$ cat config.mk
export PLATFORM = ihp-sg13g2
export DESIGN_NAME = truth_table_characterizer_flat
export DESIGN_NICKNAME = d
export VERILOG_FILES = /design/src/rtl/truth_table_characterizer_if.sv /design/src/rtl/truth_table_characterizer.sv /design/src/flat_wrapper.sv
export SDC_FILE = /design/constraint.sdc
export NUM_CORES = 1
export LEC_CHECK = 0
export BUFFER_PORTS_ARGS = -buffer_cell sg13g2_buf_1
export CORE_MARGIN = 22
export CORE_UTILIZATION = 35
export CTS_BUF_LIST = sg13g2_buf_4 sg13g2_buf_8
export DETAILED_ROUTE_END_ITERATION = 8
export GPL_TIMING_DRIVEN = 0
export PLACE_DENSITY = 0.57
export SYNTH_ARGS = -nofsm -noshare
export SYNTH_HDL_FRONTEND = slang
export SYNTH_SLANG_ARGS = --single-unit
export TNS_END_PERCENT = 20
$ cat constraint.sdc
create_clock -name clk -period 2.75 [get_ports clk]
set_input_delay 0.825 -clock clk [delete_from_list [all_inputs] [get_ports clk]]
set_output_delay 0.825 -clock clk [all_outputs]
set_load 0.02 [all_outputs]
$ cat src/rtl/truth_table_characterizer_if.sv
// Bundle of run-control, result and DUC-drive signals for truth_table_characterizer.
// master = harness side (also models the DUC output), slave = characterizer.
interface truth_table_characterizer_if;
    logic       start;
    logic       abort;
    logic [7:0] expect_rule;
    logic [2:0] duc_in;
    logic       duc_out;
    logic       busy;
    logic       done;
    logic [7:0] rule;
    logic       match;

    modport master (
        output start, abort, expect_rule, duc_out,
        input  duc_in, busy, done, rule, match
    );

    modport slave (
        input  start, abort, expect_rule, duc_out,
        output duc_in, busy, done, rule, match
    );
endinterface

$ cat src/rtl/truth_table_characterizer.sv
// Walks a 3-input gate through all 8 input vectors, samples its (synchronized) output
// after a settle time and reports the 8-bit rule code plus a compare against an expected code.
module truth_table_characterizer #(
    parameter int SETTLE_CYCLES = 3,
    parameter int SYNC_STAGES   = 2
) (
    input  logic                        clk,
    input  logic                        rst_n,
    truth_table_characterizer_if.slave  bus
);

    localparam logic [7:0] SETTLE_LOAD = 8'(SETTLE_CYCLES);

    typedef enum logic [1:0] {
        IDLE,
        SETTLE,
        SAMPLE,
        DONE
    } state_t;

    state_t     state_reg;
    logic [2:0] index_reg;
    logic [7:0] count_reg;
    logic [7:0] expect_reg;
    logic [7:0] rule_reg;
    logic [2:0] duc_in_reg;
    logic       busy_reg;
    logic       done_reg;
    logic       match_reg;
    logic       sync_out;

    // duc_out may be asynchronous to clk; zero stages means the caller guarantees it is not.
    generate
        if (SYNC_STAGES == 0) begin : g_direct
            assign sync_out = bus.duc_out;
        end else begin : g_sync
            logic [SYNC_STAGES-1:0] sync_reg;

            always_ff @(posedge clk or negedge rst_n) begin
                if (!rst_n) begin
                    sync_reg <= '0;
                end else begin
                    sync_reg[0] <= bus.duc_out;
                    for (int i = 1; i < SYNC_STAGES; i++) begin
                        sync_reg[i] <= sync_reg[i-1];
                    end
                end
            end

            assign sync_out = sync_reg[SYNC_STAGES-1];
        end
    endgenerate

    always_ff @(posedge clk or negedge rst_n) begin
        if (!rst_n) begin
            state_reg  <= IDLE;
            index_reg  <= 3'd0;
            count_reg  <= 8'd0;
            expect_reg <= 8'h00;
            rule_reg   <= 8'h00;
            duc_in_reg <= 3'b000;
            busy_reg   <= 1'b0;
            done_reg   <= 1'b0;
            match_reg  <= 1'b0;
        end else begin
            done_reg <= 1'b0;
            // Abort outranks every transition, including the final SAMPLE -> DONE step.
            if (state_reg != IDLE && bus.abort) begin
                state_reg  <= IDLE;
                busy_reg   <= 1'b0;
                duc_in_reg <= 3'b000;
                match_reg  <= 1'b0;
            end else begin
                case (state_reg)
                    IDLE: begin
                        if (bus.start && !bus.abort) begin
                            state_reg  <= SETTLE;
                            index_reg  <= 3'd0;
                            duc_in_reg <= 3'b000;
                            count_reg  <= SETTLE_LOAD;
                            busy_reg   <= 1'b1;
                            expect_reg <= bus.expect_rule;
                            rule_reg   <= 8'h00;
                        end
                    end
                    SETTLE: begin
                        if (count_reg == 8'd0) begin
                            state_reg <= SAMPLE;
                        end else begin
                            count_reg <= count_reg - 8'd1;
                        end
                    end
                    SAMPLE: begin
                        rule_reg[index_reg] <= sync_out;
                        if (index_reg == 3'd7) begin
                            state_reg <= DONE;
                        end else begin
                            index_reg  <= index_reg + 3'd1;
                            duc_in_reg <= index_reg + 3'd1;
                            count_reg  <= SETTLE_LOAD;
                            state_reg  <= SETTLE;
                        end
                    end
                    DONE: begin
                        done_reg   <= 1'b1;
                        busy_reg   <= 1'b0;
                        match_reg  <= (rule_reg == expect_reg);
                        duc_in_reg <= 3'b000;
                        state_reg  <= IDLE;
                    end
                    default: begin
                        state_reg <= IDLE;
                    end
                endcase
            end
        end
    end

    assign bus.duc_in = duc_in_reg;
    assign bus.busy   = busy_reg;
    assign bus.done   = done_reg;
    assign bus.rule   = rule_reg;
    assign bus.match  = match_reg;

endmodule

$ cat src/flat_wrapper.sv
// flat-port wrapper written by rule: the top's interface ports become plain ports
module truth_table_characterizer_flat 
#(
    parameter int SETTLE_CYCLES = 3,
    parameter int SYNC_STAGES   = 2
)
  (clk, rst_n, bus_start, bus_abort, bus_expect_rule, bus_duc_out, bus_duc_in, bus_busy, bus_done, bus_rule, bus_match);
  truth_table_characterizer_if bus_i ();
  input  logic clk;
  input  logic rst_n;
  input wire logic [$bits(bus_i.start)-1:0] bus_start;
  input wire logic [$bits(bus_i.abort)-1:0] bus_abort;
  input wire logic [$bits(bus_i.expect_rule)-1:0] bus_expect_rule;
  input wire logic [$bits(bus_i.duc_out)-1:0] bus_duc_out;
  output wire logic [$bits(bus_i.duc_in)-1:0] bus_duc_in;
  output wire logic [$bits(bus_i.busy)-1:0] bus_busy;
  output wire logic [$bits(bus_i.done)-1:0] bus_done;
  output wire logic [$bits(bus_i.rule)-1:0] bus_rule;
  output wire logic [$bits(bus_i.match)-1:0] bus_match;
  assign bus_i.start = bus_start;
  assign bus_i.abort = bus_abort;
  assign bus_i.expect_rule = bus_expect_rule;
  assign bus_i.duc_out = bus_duc_out;
  assign bus_duc_in = bus_i.duc_in;
  assign bus_busy = bus_i.busy;
  assign bus_done = bus_i.done;
  assign bus_rule = bus_i.rule;
  assign bus_match = bus_i.match;
  truth_table_characterizer #(.SETTLE_CYCLES(SETTLE_CYCLES), .SYNC_STAGES(SYNC_STAGES)) u_core (.clk(clk), .rst_n(rst_n), .bus(bus_i));
endmodule
$ cat ihp-sg13g2_excerpts/config.mk
# Some lines of ihp-sg13g2/config.mk
# The design's config.mk overrides what is set with ?=.
export DONT_USE_CELLS += \
sg13g2_lgcp_1 \
sg13g2_sighold \
sg13g2_slgcp_1 \
sg13g2_dfrbp_2
export MIN_ROUTING_LAYER    ?= Metal2
export MAX_ROUTING_LAYER    ?= Metal5
$ cat ihp-sg13g2_excerpts/tech.lef
# Some lines of ihp-sg13g2/lef/sg13g2_tech.lef
LAYER Metal1
  TYPE ROUTING ;
  DIRECTION HORIZONTAL ;
  PITCH 0.42 ;
  WIDTH 0.16 ;
END Metal1
LAYER Metal2
  TYPE ROUTING ;
  DIRECTION VERTICAL ;
  PITCH 0.48 ;
  WIDTH 0.20 ;
END Metal2
LAYER Metal3
  TYPE ROUTING ;
  DIRECTION HORIZONTAL ;
  PITCH 0.42 ;
  WIDTH 0.20 ;
END Metal3
LAYER Metal4
  TYPE ROUTING ;
  DIRECTION VERTICAL ;
  PITCH 0.48 ;
  WIDTH 0.20 ;
END Metal4
LAYER Metal5
  TYPE ROUTING ;
  DIRECTION HORIZONTAL ;
  PITCH 0.42 ;
  WIDTH 0.20 ;
END Metal5
# Some lines of ihp-sg13g2/lef/sg13g2_stdcell.lef
SITE CoreSite
  CLASS CORE ;
  SIZE 0.48 BY 3.78 ;
END CoreSite
$ cat ihp-sg13g2_excerpts/setRC.tcl
# Some lines of ihp-sg13g2/setRC.tcl
# Resistance in kohm and capacitance in pF, per um of wire. Final timing uses extracted values instead.
set_layer_rc -layer Metal2 -resistance 2.53519E-03 -capacitance 1.69121E-04
set_layer_rc -layer Metal3 -resistance 1.54329E-03 -capacitance 1.82832E-04
set_layer_rc -layer Metal4 -resistance 6.31424E-04 -capacitance 1.66454E-04
set_layer_rc -layer Metal5 -resistance 6.84051E-04 -capacitance 8.57431E-05
set_wire_rc -signal -resistance 2.07259E-03 -capacitance 1.73072E-04
set_wire_rc -clock -resistance 2.48603E-03 -capacitance 1.44812E-04
$ cat ihp-sg13g2_excerpts/cells.lib
/* Parts of the Liberty data used for synthesis and timing (excerpt, values as in the source). It
   holds, for a selection of cell families, the type with the most instances after synthesis (run
   1). Some cells of the worst setup path after synthesis (run 1) are included. Delay tables are
   given for some arcs of that path. Of an arc's conditions, only those that set its delay on the
   path are kept. The other tables are samples, cut to their first index points. Everything else is
   left out. */
/* ihp-sg13g2/lib/sg13g2_stdcell_typ_1p20V_25C.lib */
library (sg13g2_stdcell_typ_1p20V_25C) {
  delay_model : table_lookup;
  capacitive_load_unit (1,pf);
  leakage_power_unit : "1pW";
  time_unit : "1ns";
  voltage_unit : "1V";
  nom_temperature : 25;
  nom_voltage : 1.2;
  operating_conditions (sg13g2_stdcell_typ_1p20V_25C) {
    process : 1;
    temperature : 25;
    voltage : 1.2;
  }
  power_lut_template (POWER_7x7ds1) {
    variable_1 : input_transition_time;
    variable_2 : total_output_net_capacitance;
  }
  lu_table_template (TIMING_DELAY_7x7ds1) {
    variable_1 : input_net_transition;
    variable_2 : total_output_net_capacitance;
  }
  power_lut_template (passive_POWER_7x1ds1) {
    variable_1 : input_transition_time;
  }
  cell (sg13g2_a21oi_1) {
    area : 9.072;
    cell_leakage_power : 114.477;
    pin (Y) {
      direction : "output";
      function : "!((A1*A2)+B1)";
      max_capacitance : 0.3;
    }
    pin (A1) {
      direction : "input";
      capacitance : 0.00301392;
      rise_capacitance : 0.00298592;
      fall_capacitance : 0.00304192;
    }
    pin (A2) {
      direction : "input";
      capacitance : 0.00304949;
      rise_capacitance : 0.00309582;
      fall_capacitance : 0.00300316;
    }
    pin (B1) {
      direction : "input";
      capacitance : 0.00287829;
      rise_capacitance : 0.0029488;
      fall_capacitance : 0.00280779;
    }
  }
  cell (sg13g2_buf_4) {
    area : 14.5152;
    pin (X) {
      direction : "output";
      function : "A";
      max_capacitance : 1.2;
      timing () {
        related_pin : "A";
        timing_sense : positive_unate;
        timing_type : combinational;
        cell_fall (TIMING_DELAY_7x7ds1) {
          index_1 ("0.0186, 0.0966, 0.174, 0.3294, 0.6408, 1.263, 2.5074");
          index_2 ("0.001, 0.0936, 0.156, 0.2592, 0.432, 0.72, 1.2");
          values ( \
            "0.0624446, 0.126646, 0.162059, 0.219971, 0.3164, 0.47678, 0.744084", \
            "0.0998451, 0.165055, 0.200625, 0.258456, 0.354944, 0.515315, 0.782426", \
            "0.124525, 0.191821, 0.227359, 0.285247, 0.381483, 0.541902, 0.809068", \
            "0.159644, 0.231784, 0.267445, 0.325087, 0.421314, 0.581694, 0.848629", \
            "0.206049, 0.287523, 0.324136, 0.381138, 0.476863, 0.636349, 0.903047", \
            "0.260422, 0.356317, 0.393672, 0.451581, 0.546171, 0.704788, 0.970741", \
            "0.316414, 0.433542, 0.476436, 0.536923, 0.632485, 0.792146, 1.05667" \
          );
        }
      }
    }
    pin (A) {
      direction : "input";
      capacitance : 0.00370215;
      rise_capacitance : 0.0038592;
      fall_capacitance : 0.00354511;
    }
  }
  cell (sg13g2_dfrbpq_1) {
    area : 48.9888;
    cell_leakage_power : 510.516;
    pin (Q) {
      direction : "output";
      function : "IQ";
      max_capacitance : 0.3;
    }
    pin (CLK) {
      direction : "input";
      capacitance : 0.00276968;
      rise_capacitance : 0.00296935;
      fall_capacitance : 0.00253673;
      internal_power () {
        rise_power (passive_POWER_7x1ds1) {
          index_1 ("0.0186, 0.0966, 0.174");
          values ( \
            "0.0110468, 0.0106605, 0.0106869" \
          );
        }
      }
    }
    pin (D) {
      direction : "input";
      capacitance : 0.00141962;
      rise_capacitance : 0.00140953;
      fall_capacitance : 0.00142972;
    }
    pin (RESET_B) {
      direction : "input";
      capacitance : 0.00508666;
      rise_capacitance : 0.00509659;
      fall_capacitance : 0.00507838;
    }
    ff (IQ,IQN) {
      clear : "RESET_B'";
      clocked_on : "CLK";
      next_state : "D";
    }
  }
  cell (sg13g2_mux2_1) {
    area : 18.144;
    pin (X) {
      direction : "output";
      function : "(!S*A0)+(S*A1)";
      max_capacitance : 0.3;
      timing () {
        related_pin : "S";
        timing_sense : negative_unate;
        timing_type : combinational;
        when : "(A0 * !A1)";
        cell_fall (TIMING_DELAY_7x7ds1) {
          index_1 ("0.0186, 0.0966, 0.174, 0.3294, 0.6408, 1.263, 2.5074");
          index_2 ("0.001, 0.0234, 0.039, 0.0648, 0.108, 0.18, 0.3");
          values ( \
            "0.138607, 0.204684, 0.240811, 0.299048, 0.395457, 0.555442, 0.821987", \
            "0.171992, 0.237997, 0.274246, 0.332492, 0.428918, 0.58914, 0.855724", \
            "0.193266, 0.259153, 0.295551, 0.353757, 0.450214, 0.610351, 0.876965", \
            "0.223782, 0.289763, 0.326061, 0.384371, 0.480781, 0.640974, 0.90745", \
            "0.268417, 0.334422, 0.370815, 0.429111, 0.525507, 0.685743, 0.952196", \
            "0.330238, 0.396961, 0.433315, 0.491585, 0.588106, 0.748273, 1.01484", \
            "0.412935, 0.481315, 0.517845, 0.576458, 0.672935, 0.833431, 1.0999" \
          );
        }
      }
    }
    pin (A0) {
      direction : "input";
      capacitance : 0.00278055;
      rise_capacitance : 0.00282301;
      fall_capacitance : 0.00273808;
    }
    pin (A1) {
      direction : "input";
      capacitance : 0.00288461;
      rise_capacitance : 0.0029269;
      fall_capacitance : 0.00284232;
    }
    pin (S) {
      direction : "input";
      capacitance : 0.00505031;
      rise_capacitance : 0.00509659;
      fall_capacitance : 0.00500403;
    }
  }
  cell (sg13g2_nand3_1) {
    area : 9.072;
    cell_leakage_power : 87.1848;
    pin (Y) {
      direction : "output";
      function : "!(A*B*C)";
      max_capacitance : 0.3;
    }
    pin (A) {
      direction : "input";
      capacitance : 0.00287977;
      rise_capacitance : 0.00291574;
      fall_capacitance : 0.0028438;
    }
    pin (B) {
      direction : "input";
      capacitance : 0.00300949;
      rise_capacitance : 0.00311491;
      fall_capacitance : 0.00290407;
    }
    pin (C) {
      direction : "input";
      capacitance : 0.00297917;
      rise_capacitance : 0.00310025;
      fall_capacitance : 0.00285809;
    }
  }
  cell (sg13g2_nor2_1) {
    area : 7.2576;
    cell_leakage_power : 82.9235;
    pin (Y) {
      direction : "output";
      function : "!(A+B)";
      max_capacitance : 0.3;
      timing () {
        related_pin : "B";
        timing_sense : negative_unate;
        timing_type : combinational;
        cell_rise (TIMING_DELAY_7x7ds1) {
          index_1 ("0.0186, 0.0966, 0.174, 0.3294, 0.6408, 1.263, 2.5074");
          index_2 ("0.001, 0.0234, 0.039, 0.0648, 0.108, 0.18, 0.3");
          values ( \
            "0.0354437, 0.167884, 0.257977, 0.406183, 0.654438, 1.06774, 1.75696", \
            "0.0583183, 0.203188, 0.293381, 0.442158, 0.690831, 1.10461, 1.79402", \
            "0.0706742, 0.236449, 0.327929, 0.476635, 0.725244, 1.14, 1.82824", \
            "0.0875366, 0.294866, 0.395804, 0.54924, 0.798443, 1.21217, 1.90141", \
            "0.110238, 0.382659, 0.507416, 0.682432, 0.944948, 1.36212, 2.05097", \
            "0.139966, 0.503209, 0.664244, 0.885028, 1.19355, 1.64636, 2.34522", \
            "0.178398, 0.659607, 0.878351, 1.16965, 1.5666, 2.11326, 2.89652" \
          );
        }
      }
    }
    pin (A) {
      direction : "input";
      capacitance : 0.00304068;
      rise_capacitance : 0.00301218;
      fall_capacitance : 0.00306918;
    }
    pin (B) {
      direction : "input";
      capacitance : 0.00291906;
      rise_capacitance : 0.00299277;
      fall_capacitance : 0.00284534;
    }
  }
  cell (sg13g2_o21ai_1) {
    area : 9.072;
    cell_leakage_power : 126.64;
    pin (Y) {
      direction : "output";
      function : "!((A1+A2)*B1)";
      max_capacitance : 0.3;
      internal_power () {
        related_pin : "B1";
        rise_power (POWER_7x7ds1) {
          index_1 ("0.0186, 0.0966, 0.174");
          index_2 ("0.001, 0.0234, 0.039");
          values ( \
            "0.00172614, 0.00224959, 0.00224182", \
            "0.00156982, 0.00200902, 0.00204874", \
            "0.00172095, 0.00186158, 0.00200056" \
          );
        }
      }
    }
    pin (A1) {
      direction : "input";
      capacitance : 0.00337155;
      rise_capacitance : 0.00346418;
      fall_capacitance : 0.00327892;
    }
    pin (A2) {
      direction : "input";
      capacitance : 0.0033406;
      rise_capacitance : 0.00352754;
      fall_capacitance : 0.00315366;
    }
    pin (B1) {
      direction : "input";
      capacitance : 0.00320963;
      rise_capacitance : 0.00329962;
      fall_capacitance : 0.00311964;
    }
  }
}
Use of the excerpt's cells after synthesis (run 1):

Cells by type
* dfrbpq_1: number 37, total area 1812.6 µm²
* o21ai_1: number 26, total area 235.9 µm²
* a21oi_1: number 14, total area 127.0 µm²
* nor2_1: number 13, total area 94.3 µm²
* nand3_1: number 10, total area 90.7 µm²
* mux2_1: number 9, total area 163.3 µm²
* buf_4: number 3, total area 43.5 µm²
* other types (26): number 81, total area 930.5 µm²
* all cells: number 193, total area 3497.9 µm²

Slew, load and delay along the worst setup path after synthesis (run 1):

Ideal clock, no wire load.

* path type: input to register
* arrival at the input port: 0.8250 ns

Arc by arc
* buf_4: timing arc A to X, edge in and out fall to fall, slew at the input 0.0000 ns, fanout 9, load 0.0290 pF, arc delay 0.0729 ns, arrival at the output 0.8979 ns
* nor2_1: timing arc B to Y, edge in and out fall to rise, slew at the input 0.0362 ns, fanout 2, load 0.0059 pF, arc delay 0.0700 ns, arrival at the output 0.9679 ns
* nor2b_2: timing arc B_N to Y, edge in and out rise to rise, slew at the input 0.0695 ns, fanout 6, load 0.0199 pF, arc delay 0.1593 ns, arrival at the output 1.1272 ns
* mux2_1: timing arc S to X, edge in and out rise to fall, slew at the input 0.1012 ns, fanout 1, load 0.0014 pF, arc delay 0.1745 ns, arrival at the output 1.3017 ns

* data arrival time: 1.3017 ns
* data required time: 2.6278 ns
* setup slack: 1.3261 ns

==> flow_metrics.env, run 1 <==
export IMPL_p_seq_share_pct=65.0
export IMPL_wl_metal3_microns=3079
export IMPL_fin_util_pct=40.03
export IMPL_synth_cell_types=33
export IMPL_sw_frac_of_total_pct=21.29
export IMPL_cp_arrival_ns=1.65
export IMPL_power_uw=1368
export IMPL_post_dp_hpwl_microns=4889
export IMPL_place_congestion=0.4857
export IMPL_synth_xor_area_share_pct=3.735
export IMPL_setup_viol=0
export IMPL_yosys_top_cells_count="dfrbpq_1, o21ai_1, a21oi_1"
export IMPL_worstSkewPairLatency_ns=0.23
export IMPL_fin_worst_skew_ns=0.006140
export IMPL_drv_cap=0
export IMPL_finalMaxSlewViolations=0
export IMPL_track_usage_pct=4.581
export IMPL_layout_drive_gt1_share_pct=9.836
export IMPL_cts_tree="done"
export IMPL_final_area_sq_um=3928
export IMPL_drtPass1Iterations=4
export IMPL_die_height_microns=144.0
export IMPL_yosysSeqAreaShare_pct=51.82
export IMPL_dr_wl_metal4_microns=130
export IMPL_holdWs_ns=0.1972
export IMPL_dr_first_iter_drc_count=67
export IMPL_n_fill_cell=622
export IMPL_synth_top_area_share_pct=51.82
export IMPL_status="complete, no violations"
export IMPL_root_buffer="buf_4"
export IMPL_metal2_length_microns=3131
export IMPL_detail_route_vias_per_cell=6.258
export IMPL_cpMaxStageDelayCell="buf_1"
export IMPL_yosysMostFrequentCell="dfrbpq_1"
export IMPL_path_class="input port to flip-flop"
export IMPL_crit_chain="buf_4, buf_1, buf_4, buf_1, o21ai_1, a21o_1"
export IMPL_synth_top_cells_by_area="dfrbpq_1, o21ai_1, mux2_1, a21oi_1, xor2_1"
export IMPL_power_density_nw_per_um2=348.2
export IMPL_regArea_sq_um=1813
export IMPL_drv_fanout=0
export IMPL_startpoint_type="input port"
export IMPL_routed_via_count=1527
export IMPL_io_buffers=25
export IMPL_gr_total_overflow=0
export IMPL_io_pins=27
export IMPL_synth_comb_area_leader="simple AND/OR/NAND/NOR gates"
export IMPL_synth_area_mux_share_pct=4.668
export IMPL_antenna_found_initial=0
export IMPL_cts_sinks=37
export IMPL_synth_area_per_cell_sq_um=18.13
export IMPL_ys_flop_type="dfrbpq_1"
export IMPL_intPower_uw=1076
export IMPL_cts_hold_buf=0
export IMPL_worstHoldPathType="flip-flop to flip-flop"
export IMPL_grt_setup_unrepaired="false"
export IMPL_start_util_pct=35.65
export IMPL_cts_buffers=9
export IMPL_nWellTaps=0
export IMPL_grt_max_degree=9
export IMPL_postCtsSetupBuffers=0
export IMPL_rows=26
export IMPL_fin_crit_sh_pct=56.01
export IMPL_fin_crit_ns=1.540
export IMPL_post_dp_cell_area_sq_um=3781
export IMPL_drc=0
export IMPL_cts_resized=0
export IMPL_hold_viol_final=0
export IMPL_grt_pass1_vias=1612
export IMPL_yosysWarnings=1
export IMPL_path_max_fanout=8
export IMPL_core_sq_um=9812
export IMPL_peakVddDrop_mv=1.836
export IMPL_worst_pin_slew_ns=0.2412
export IMPL_die_x_microns=144.0
export IMPL_max_freq_ghz=0.6492
export IMPL_htreeDepth=3
export IMPL_diodes=0
export IMPL_multiInputGateArea_sq_um=1484
export IMPL_nNetsFinal=256
export IMPL_leakage_uw=0.3837
export IMPL_synth_simple_area_share_pct=19.66
export IMPL_syn_cell_area_sq_um=3498
export IMPL_synth_seq_cells=37
export IMPL_syn_inst=193
export IMPL_antenna_left=0
export IMPL_yosysTopAreaCell="dfrbpq_1"
export IMPL_syn_num_nets=206
export IMPL_wl_per_cell_microns=25.99
export IMPL_die_area_sq_um=20730
export IMPL_cpPeakStageDelay_ns=0.16
export IMPL_cp_required_ns=2.86
export IMPL_grt_pass1_wl_microns=10140
export IMPL_maxSlewHeadroom_pct=90.38
export IMPL_cts_max_path_buffers=2
export IMPL_critPathCaptureType="flip-flop"
export IMPL_clk_pin_slew_ns=0.05
export IMPL_synth_compound_area_share_pct=14.36
export IMPL_comb_power_share_pct=16.8
export IMPL_setup_tns_ns=0
export IMPL_p_sw_uw=291.2
export IMPL_power_frac_clock_pct=18.2
export IMPL_wl_microns=6341
export IMPL_area_growth_pct=12.29
==> area by class of cell <==
class | count | share of cell area [%]
clock inverters | 3 | 0.4157
multi-input cells | 139 | 37.78
plain buffers | 8 | 3.880
inverters | 9 | 1.247
repair buffers | 39 | 7.206
clock buffers | 9 | 3.326
flip-flops and latches | 37 | 46.14
==> per-layer routing <==
metal	GRT usage [%]	vias to the layer above	part of all wire, %
Metal1	-	816	-
Metal2	11.12	692	49
Metal3	7.560	19	49
Metal4	0.06952	0	2.1
Metal5	0	-	0
==> path summary, 6_finish.rpt <==
path | from | to | slack [ns] | cells after the start
worst max-delay path | bus_abort | u_core.bus.duc_in[1]$_DFFE_PN0P_ | 1.21 | 6
worst min-delay path | u_core.g_sync.sync_reg[0]$_DFF_PN0_ | u_core.g_sync.sync_reg[1]$_DFF_PN0_ | 0.20 | 0
worst max register to register | u_core.state_reg[0]$_DFFE_PN0P_ | u_core.count_reg[7]$_DFFE_PN0P_ | 1.49 | 6
worst min register to register | u_core.g_sync.sync_reg[0]$_DFF_PN0_ | u_core.g_sync.sync_reg[1]$_DFF_PN0_ | 0.20 | 0
max in group asynchronous | rst_n | u_core.bus.rule[4]$_DFFE_PN0P_ | 1.46 | 3
min in group asynchronous | rst_n | u_core.index_reg[1]$_DFFE_PN0P_ | 0.98 | 2
==> power by group through the flow <==
stage,logic (uW),registers (uW),clock network (uW)
floorplan,175,888,0
global placement,223,895,0
detailed placement,229,897,0
CTS,231,888,256
global route,258,894,278
finish,230,888,249
==> per-stage QoR <==
step,cells,setup WS (ns)
floorplan,193,1.326
global placement,218,0.7644
detailed placement,232,0.9643
CTS,244,1.209
global route,244,1.138
finish,244,1.210
==> logic make-up (layout without fill, tap and decap cells) <==
logic type / count (synthesis) / in the layout
AND/OR/NAND/NOR: 69 / 69
AO/OA/AOI/OAI: 52 / 52
flip-flops: 37 / 37
buffers and inverters: 17 / 68
XOR/XNOR: 9 / 9
multiplexers: 9 / 9
==> placed cells by master (no fill, tap or decap), types with 5 or more instances in the layout <==
cell type,instances
nor2b_1,5
inv_1,12
a21oi_1,14
a21o_1,5
nand2_1,6
mux2_1,9
a22oi_1,7
dfrbpq_1,37
nand2b_1,7
xor2_1,8
o21ai_1,26
buf_4,12
buf_1,40
nand3_1,10
nor2_1,13
==> worst max-delay path: cells and delay by family <==
| family | cells | cell delay (ns) |
|---|---|---|
| AOI/OAI and AO/OA | 2 | 0.29 |
| buffers and inverters | 4 | 0.54 |
No activity file was read; power rests on OpenSTA's default activity.
==> run 2, diff against run 1 <==
PLACE_DENSITY = 0.59   (was 0.57)
clock period = 1.4 ns   (was 2.75 ns; I/O delays follow)
==> run 2 against run 1 <==
  * Critical path depth stayed put
  * Wire length is 0.33% higher
  * Power is 97% higher
  * Sequential power is 96% higher
  * Clock-buffer cell count stayed put
  * Combinational power is 99% higher
  * Die area stayed put
  * Core utilization stayed put
  * Setup slack worse by 1.1 ns
  * Largest cell class unchanged
  * Highest routed layer unchanged
==> flow_metrics.env, run 2 (same netlist as run 1, synthesis figures left out) <==
export IMPL_status="complete, no violations"
export IMPL_fin_crit_sh_pct=89.94
export IMPL_wl_microns=6362
export IMPL_cp_arrival_ns=1.36
export IMPL_post_dp_hpwl_microns=4764
export IMPL_setup_tns_ns=0
export IMPL_antenna_left=0
export IMPL_final_area_sq_um=3928
export IMPL_drtPass1Iterations=4
export IMPL_io_buffers=25
export IMPL_cts_buffers=9
export IMPL_worstReg2RegStart="u_core.state_reg[0]$_DFFE_PN0P_"
export IMPL_antenna_found_initial=0
export IMPL_peakVddDrop_mv=6.867
export IMPL_path_delay_family="simple AND/OR/NAND/NOR gates"
export IMPL_htreeDepth=3
export IMPL_layout_drive_gt1_share_pct=9.836
export IMPL_startpoint_type="flip-flop"
export IMPL_r2r_end="u_core.count_reg[5]$_DFFE_PN0P_"
export IMPL_fin_worst_skew_ns=0.005744
export IMPL_drv_fanout=0
export IMPL_hold_viol_final=0
export IMPL_cts_max_path_buffers=2
export IMPL_maxSlewHeadroom_pct=90.22
export IMPL_detail_route_vias_per_cell=6.316
export IMPL_io_pins=27
export IMPL_cts_tree="done"
export IMPL_cpPeakStageDelay_ns=0.24
export IMPL_routed_via_count=1541
export IMPL_nNetsFinal=256
export IMPL_min_to="u_core.g_sync.sync_reg[1]$_DFF_PN0_"
export IMPL_nWellTaps=0
export IMPL_postCtsSetupBuffers=0
export IMPL_fin_crit_ns=1.259
export IMPL_finalNonFillerCells=244
export IMPL_clk_pin_slew_ns=0.05
export IMPL_grt_pass1_wl_microns=10100
export IMPL_gr_max_usage_layer="Metal2"
export IMPL_worstSkewPairLatency_ns=0.23
export IMPL_drv_cap=0
export IMPL_power_density_nw_per_um2=687.4
export IMPL_final_cell_mix="buf_1, dfrbpq_1, o21ai_1, a21oi_1, nor2_1"
export IMPL_wl_metal3_microns=3047
export IMPL_final_common_cell="buf_1"
export IMPL_gr_total_overflow=0
export IMPL_die_area_sq_um=20730
export IMPL_max_freq_ghz=0.7942
export IMPL_use_metal4_pct=0
export IMPL_root_buffer="buf_4"
export IMPL_dr_first_iter_drc_count=50
export IMPL_place_ws_ns=0.02248
export IMPL_grt_max_degree=9
export IMPL_start_util_pct=35.65
export IMPL_cts_sinks=37
export IMPL_critPathCaptureType="flip-flop"
export IMPL_core_sq_um=9812
export IMPL_reg2reg_depth=6
export IMPL_setup_slack_ns=0.1409
export IMPL_dr_wl_metal4_microns=32
export IMPL_post_dp_cell_area_sq_um=3781
export IMPL_diodes=0
export IMPL_grt_pass1_vias=1630
export IMPL_worst_pin_slew_ns=0.2453
export IMPL_crit_chain="buf_16, buf_1, nor2b_2, a22oi_1, nor2_1, a21oi_1"
export IMPL_critPathLaunch="u_core.state_reg[0]$_DFFE_PN0P_"
export IMPL_die_height_microns=144.0
export IMPL_wl_per_cell_microns=26.07
export IMPL_rrSetupSlack_ns=0.14
export IMPL_power_uw=2700
export IMPL_cts_hold_buf=0
export IMPL_use_metal2_pct=10.85
export IMPL_metal2_length_microns=3282
export IMPL_place_congestion=0.4779
export IMPL_min_from="u_core.g_sync.sync_reg[0]$_DFF_PN0_"
export IMPL_rows=26
export IMPL_cp_required_ns=1.50
export IMPL_setup_viol=0
export IMPL_cp_num_buf_inv=2
export IMPL_drc=0
export IMPL_hold_depth=0
export IMPL_finalMaxSlewViolations=0
export IMPL_cpMaxStageDelayCell="nor2_1"
export IMPL_die_x_microns=144.0
export IMPL_path_class="flip-flop to flip-flop"
export IMPL_leakage_uw=0.3852
export IMPL_cts_resized=0
export IMPL_worstHoldPathType="flip-flop to flip-flop"
export IMPL_path_max_fanout=8
export IMPL_area_growth_pct=12.29
export IMPL_metal3_usage_pct=7.788
export IMPL_grt_setup_unrepaired="false"
export IMPL_dp_cells=232
export IMPL_track_usage_pct=4.571
==> run 2: cell counts in the layout (fill, tap and decap cells not counted) <==
Identical to the previous run, type by type.
==> run 2: worst max-delay path by stage <==
stage,end,cells past startpoint
after global routing,u_core.count_reg[5]$_DFFE_PN0P_,6
final,u_core.count_reg[5]$_DFFE_PN0P_,6
after detailed placement,u_core.bus.duc_in[0]$_DFFE_PN0P_,6
after CTS,u_core.count_reg[5]$_DFFE_PN0P_,6
after floorplan,u_core.index_reg[0]$_DFFE_PN0P_,4
after global placement,u_core.expect_reg[0]$_DFFE_PN0P_,1
==> run 2: layout make-up <==
type	count	area [sq um]
fill	620	5884
sequential	37	1813
multi-input combinational	139	1484
timing repair buffer	39	283.0
buffer	8	152.4
clock buffer	9	130.6
inverter	9	48.99
clock inverter	3	16.33
==> run 2: worst reg2reg max path, stage by stage, from the launching register on <==
cell,delay [ns]
dfrbpq_1,0.21
buf_16,0.09
buf_1,0.13
nor2b_2,0.14
a22oi_1,0.20
nor2_1,0.24
a21oi_1,0.11
==> run 2: metrics by stage <==
step / hold slack [ns] / util, %
2_1_floorplan: 0.1836 / -
3_3_place_gp: 0.1860 / 37.50
3_5_place_dp: 0.1866 / 38.54
4_1_cts: 0.1991 / 40.03
5_1_grt: 0.1995 / 40.03
6_report: 0.1981 / 40.03
==> run 2: where the power goes <==
group          internal (uW)  switching (uW)  total [uW]
combinational            224             233         457
clock                    242             256         498
sequential              1650            97.0        1740
==> run 2: routing by layer <==
metal	up-vias	share of wire, %
Metal1	815	-
Metal2	706	52
Metal3	20	48
Metal4	0	0.50
Metal5	-	0
==> run 3, diff against run 2 <==
MAX_ROUTING_LAYER = Metal4   (was default)
==> run 3 against run 2 <==
  * Power is 0.10% lower
  * Clock skew barely moved
  * Clock-buffer cell count unchanged
  * Via count is 0.52% lower
  * Global-route usage increased by 1.8 points
  * Largest power group unchanged
==> flow_metrics.env, run 3 (same netlist as run 1, synthesis figures left out) <==
export IMPL_status="complete, no violations"
export IMPL_antenna_found_initial=0
export IMPL_worstSkewPairLatency_ns=0.23
export IMPL_cts_max_path_buffers=2
export IMPL_cts_resized=0
export IMPL_start_util_pct=35.65
export IMPL_gr_total_overflow=0
export IMPL_cpMaxStageDelayCell="or4_1"
export IMPL_n_fill_cell=620
export IMPL_regArea_sq_um=1813
export IMPL_hold_viol_final=0
export IMPL_cp_required_ns=1.50
export IMPL_fin_crit_ns=1.249
export IMPL_routed_via_count=1533
export IMPL_finalMaxSlewViolations=0
export IMPL_cts_sinks=37
export IMPL_final_area_sq_um=3928
export IMPL_post_dp_cell_area_sq_um=3781
export IMPL_cp_arrival_ns=1.35
export IMPL_diodes=0
export IMPL_final_cell_mix="buf_1, dfrbpq_1, o21ai_1, a21oi_1, nor2_1"
export IMPL_track_usage_pct=6.358
export IMPL_dr_first_iter_drc_count=55
export IMPL_final_common_cell="buf_1"
export IMPL_cts_buffers=9
export IMPL_io_pins=27
export IMPL_post_dp_hpwl_microns=4764
export IMPL_detail_route_vias_per_cell=6.283
export IMPL_cts_hold_buf=0
export IMPL_die_height_microns=144.0
export IMPL_fin_crit_sh_pct=89.22
export IMPL_grt_pass1_vias=1641
export IMPL_worst_pin_slew_ns=0.2514
export IMPL_place_congestion=0.5868
export IMPL_rows=26
export IMPL_leakage_uw=0.3852
export IMPL_root_buffer="buf_4"
export IMPL_drv_fanout=0
export IMPL_core_sq_um=9812
export IMPL_path_delay_family="simple AND/OR/NAND/NOR gates"
export IMPL_cts_tree="done"
export IMPL_path_max_fanout=8
export IMPL_max_freq_ghz=0.8006
export IMPL_drtPass1Iterations=4
export IMPL_htreeDepth=3
export IMPL_wl_microns=6368
export IMPL_worstReg2RegStart="u_core.state_reg[1]$_DFFE_PN0P_"
export IMPL_nNetsFinal=256
export IMPL_setup_tns_ns=0
export IMPL_crit_top_cell="buf_1"
export IMPL_cp_num_buf_inv=3
export IMPL_setup_viol=0
export IMPL_min_from="u_core.g_sync.sync_reg[0]$_DFF_PN0_"
export IMPL_critPathLaunch="u_core.state_reg[1]$_DFFE_PN0P_"
export IMPL_io_buffers=25
export IMPL_area_growth_pct=12.29
export IMPL_postCtsSetupBuffers=0
export IMPL_nWellTaps=0
export IMPL_drc=0
export IMPL_power_density_nw_per_um2=686.7
export IMPL_layout_drive_gt1_share_pct=9.836
export IMPL_multiInputGateArea_sq_um=1484
export IMPL_critPathCaptureType="flip-flop"
export IMPL_die_x_microns=144.0
export IMPL_antenna_left=0
export IMPL_grt_pass1_wl_microns=10120
export IMPL_crit_chain="buf_4, buf_1, nand2b_2, buf_1, nor4_2, or4_1, a22oi_1"
export IMPL_startpoint_type="flip-flop"
export IMPL_maxSlewHeadroom_pct=89.97
export IMPL_fin_worst_skew_ns=0.005593
export IMPL_path_class="flip-flop to flip-flop"
export IMPL_die_area_sq_um=20730
export IMPL_drv_cap=0
export IMPL_grt_max_degree=9
export IMPL_grt_setup_unrepaired="false"
export IMPL_cpPeakStageDelay_ns=0.21
export IMPL_wl_per_cell_microns=26.10
export IMPL_worstHoldPathType="flip-flop to flip-flop"
export IMPL_peakVddDrop_mv=6.848
export IMPL_clk_pin_slew_ns=0.04
-- run 3: cell counts in the layout (fill, tap and decap cells not counted) --
No cell type changed its count.
-- run 3: stage by stage --
step                      hold WS, ns  utilization, %  cells  power [uW]  setup slack, ns
after global routing           0.1995           40.03    244        2826          0.04457
after floorplan                0.1836               -    193        2088           0.3811
final                          0.1981           40.03    244        2698           0.1509
after CTS                      0.1991           40.03    244        2713           0.1583
after detailed placement       0.1866           38.54    232        2212          0.02248
after global placement         0.1860           37.50    218        2193          -0.1898
-- run 3: layout make-up --
cell class	count	area share, %
plain buffers	8	3.880
clock buffers	9	3.326
clock inverters	3	0.4157
inverters	9	1.247
multi-input cells	139	37.78
flip-flops and latches	37	46.14
repair buffers	39	7.206
-- run 3: metal layers --
layer	GRT usage (%)	share of wire (%)	routed length [microns]	vias to the layer above
Metal2	10.80	51	3242	711
Metal1	-	-	-	814
Metal3	7.805	49	3113	8
Metal4	0	0.20	13	0
Metal5	-	0	0	-
-- run 3: final timing paths --
check,to,slack [ns],cells past startpoint
worst max register to register,u_core.count_reg[1]$_DFFE_PN0P_,0.15,7
worst min-delay path,u_core.g_sync.sync_reg[1]$_DFF_PN0_,0.20,0
max in group asynchronous,u_core.g_sync.sync_reg[0]$_DFF_PN0_,0.54,3
min in group asynchronous,u_core.expect_reg[4]$_DFFE_PN0P_,0.77,3
worst min register to register,u_core.g_sync.sync_reg[1]$_DFF_PN0_,0.20,0
worst max-delay path,u_core.count_reg[1]$_DFFE_PN0P_,0.15,7
-- run 3: power breakdown --
| part | switching (uW) | internal [uW] |
|---|---|---|
| Combinational | 233 | 224 |
| Sequential | 98.9 | 1650 |
| Clock | 252 | 242 |
| Total | 584 | 2110 |
-- run 3: worst register-to-register path, delay by kind of cell, from the launching register on --
kind	cells	stage delay, ns
flip-flops	1	0.19
buffers and inverters	3	0.42
AND/OR/NAND/NOR	3	0.43
AO/OA/AOI/OAI	1	0.07
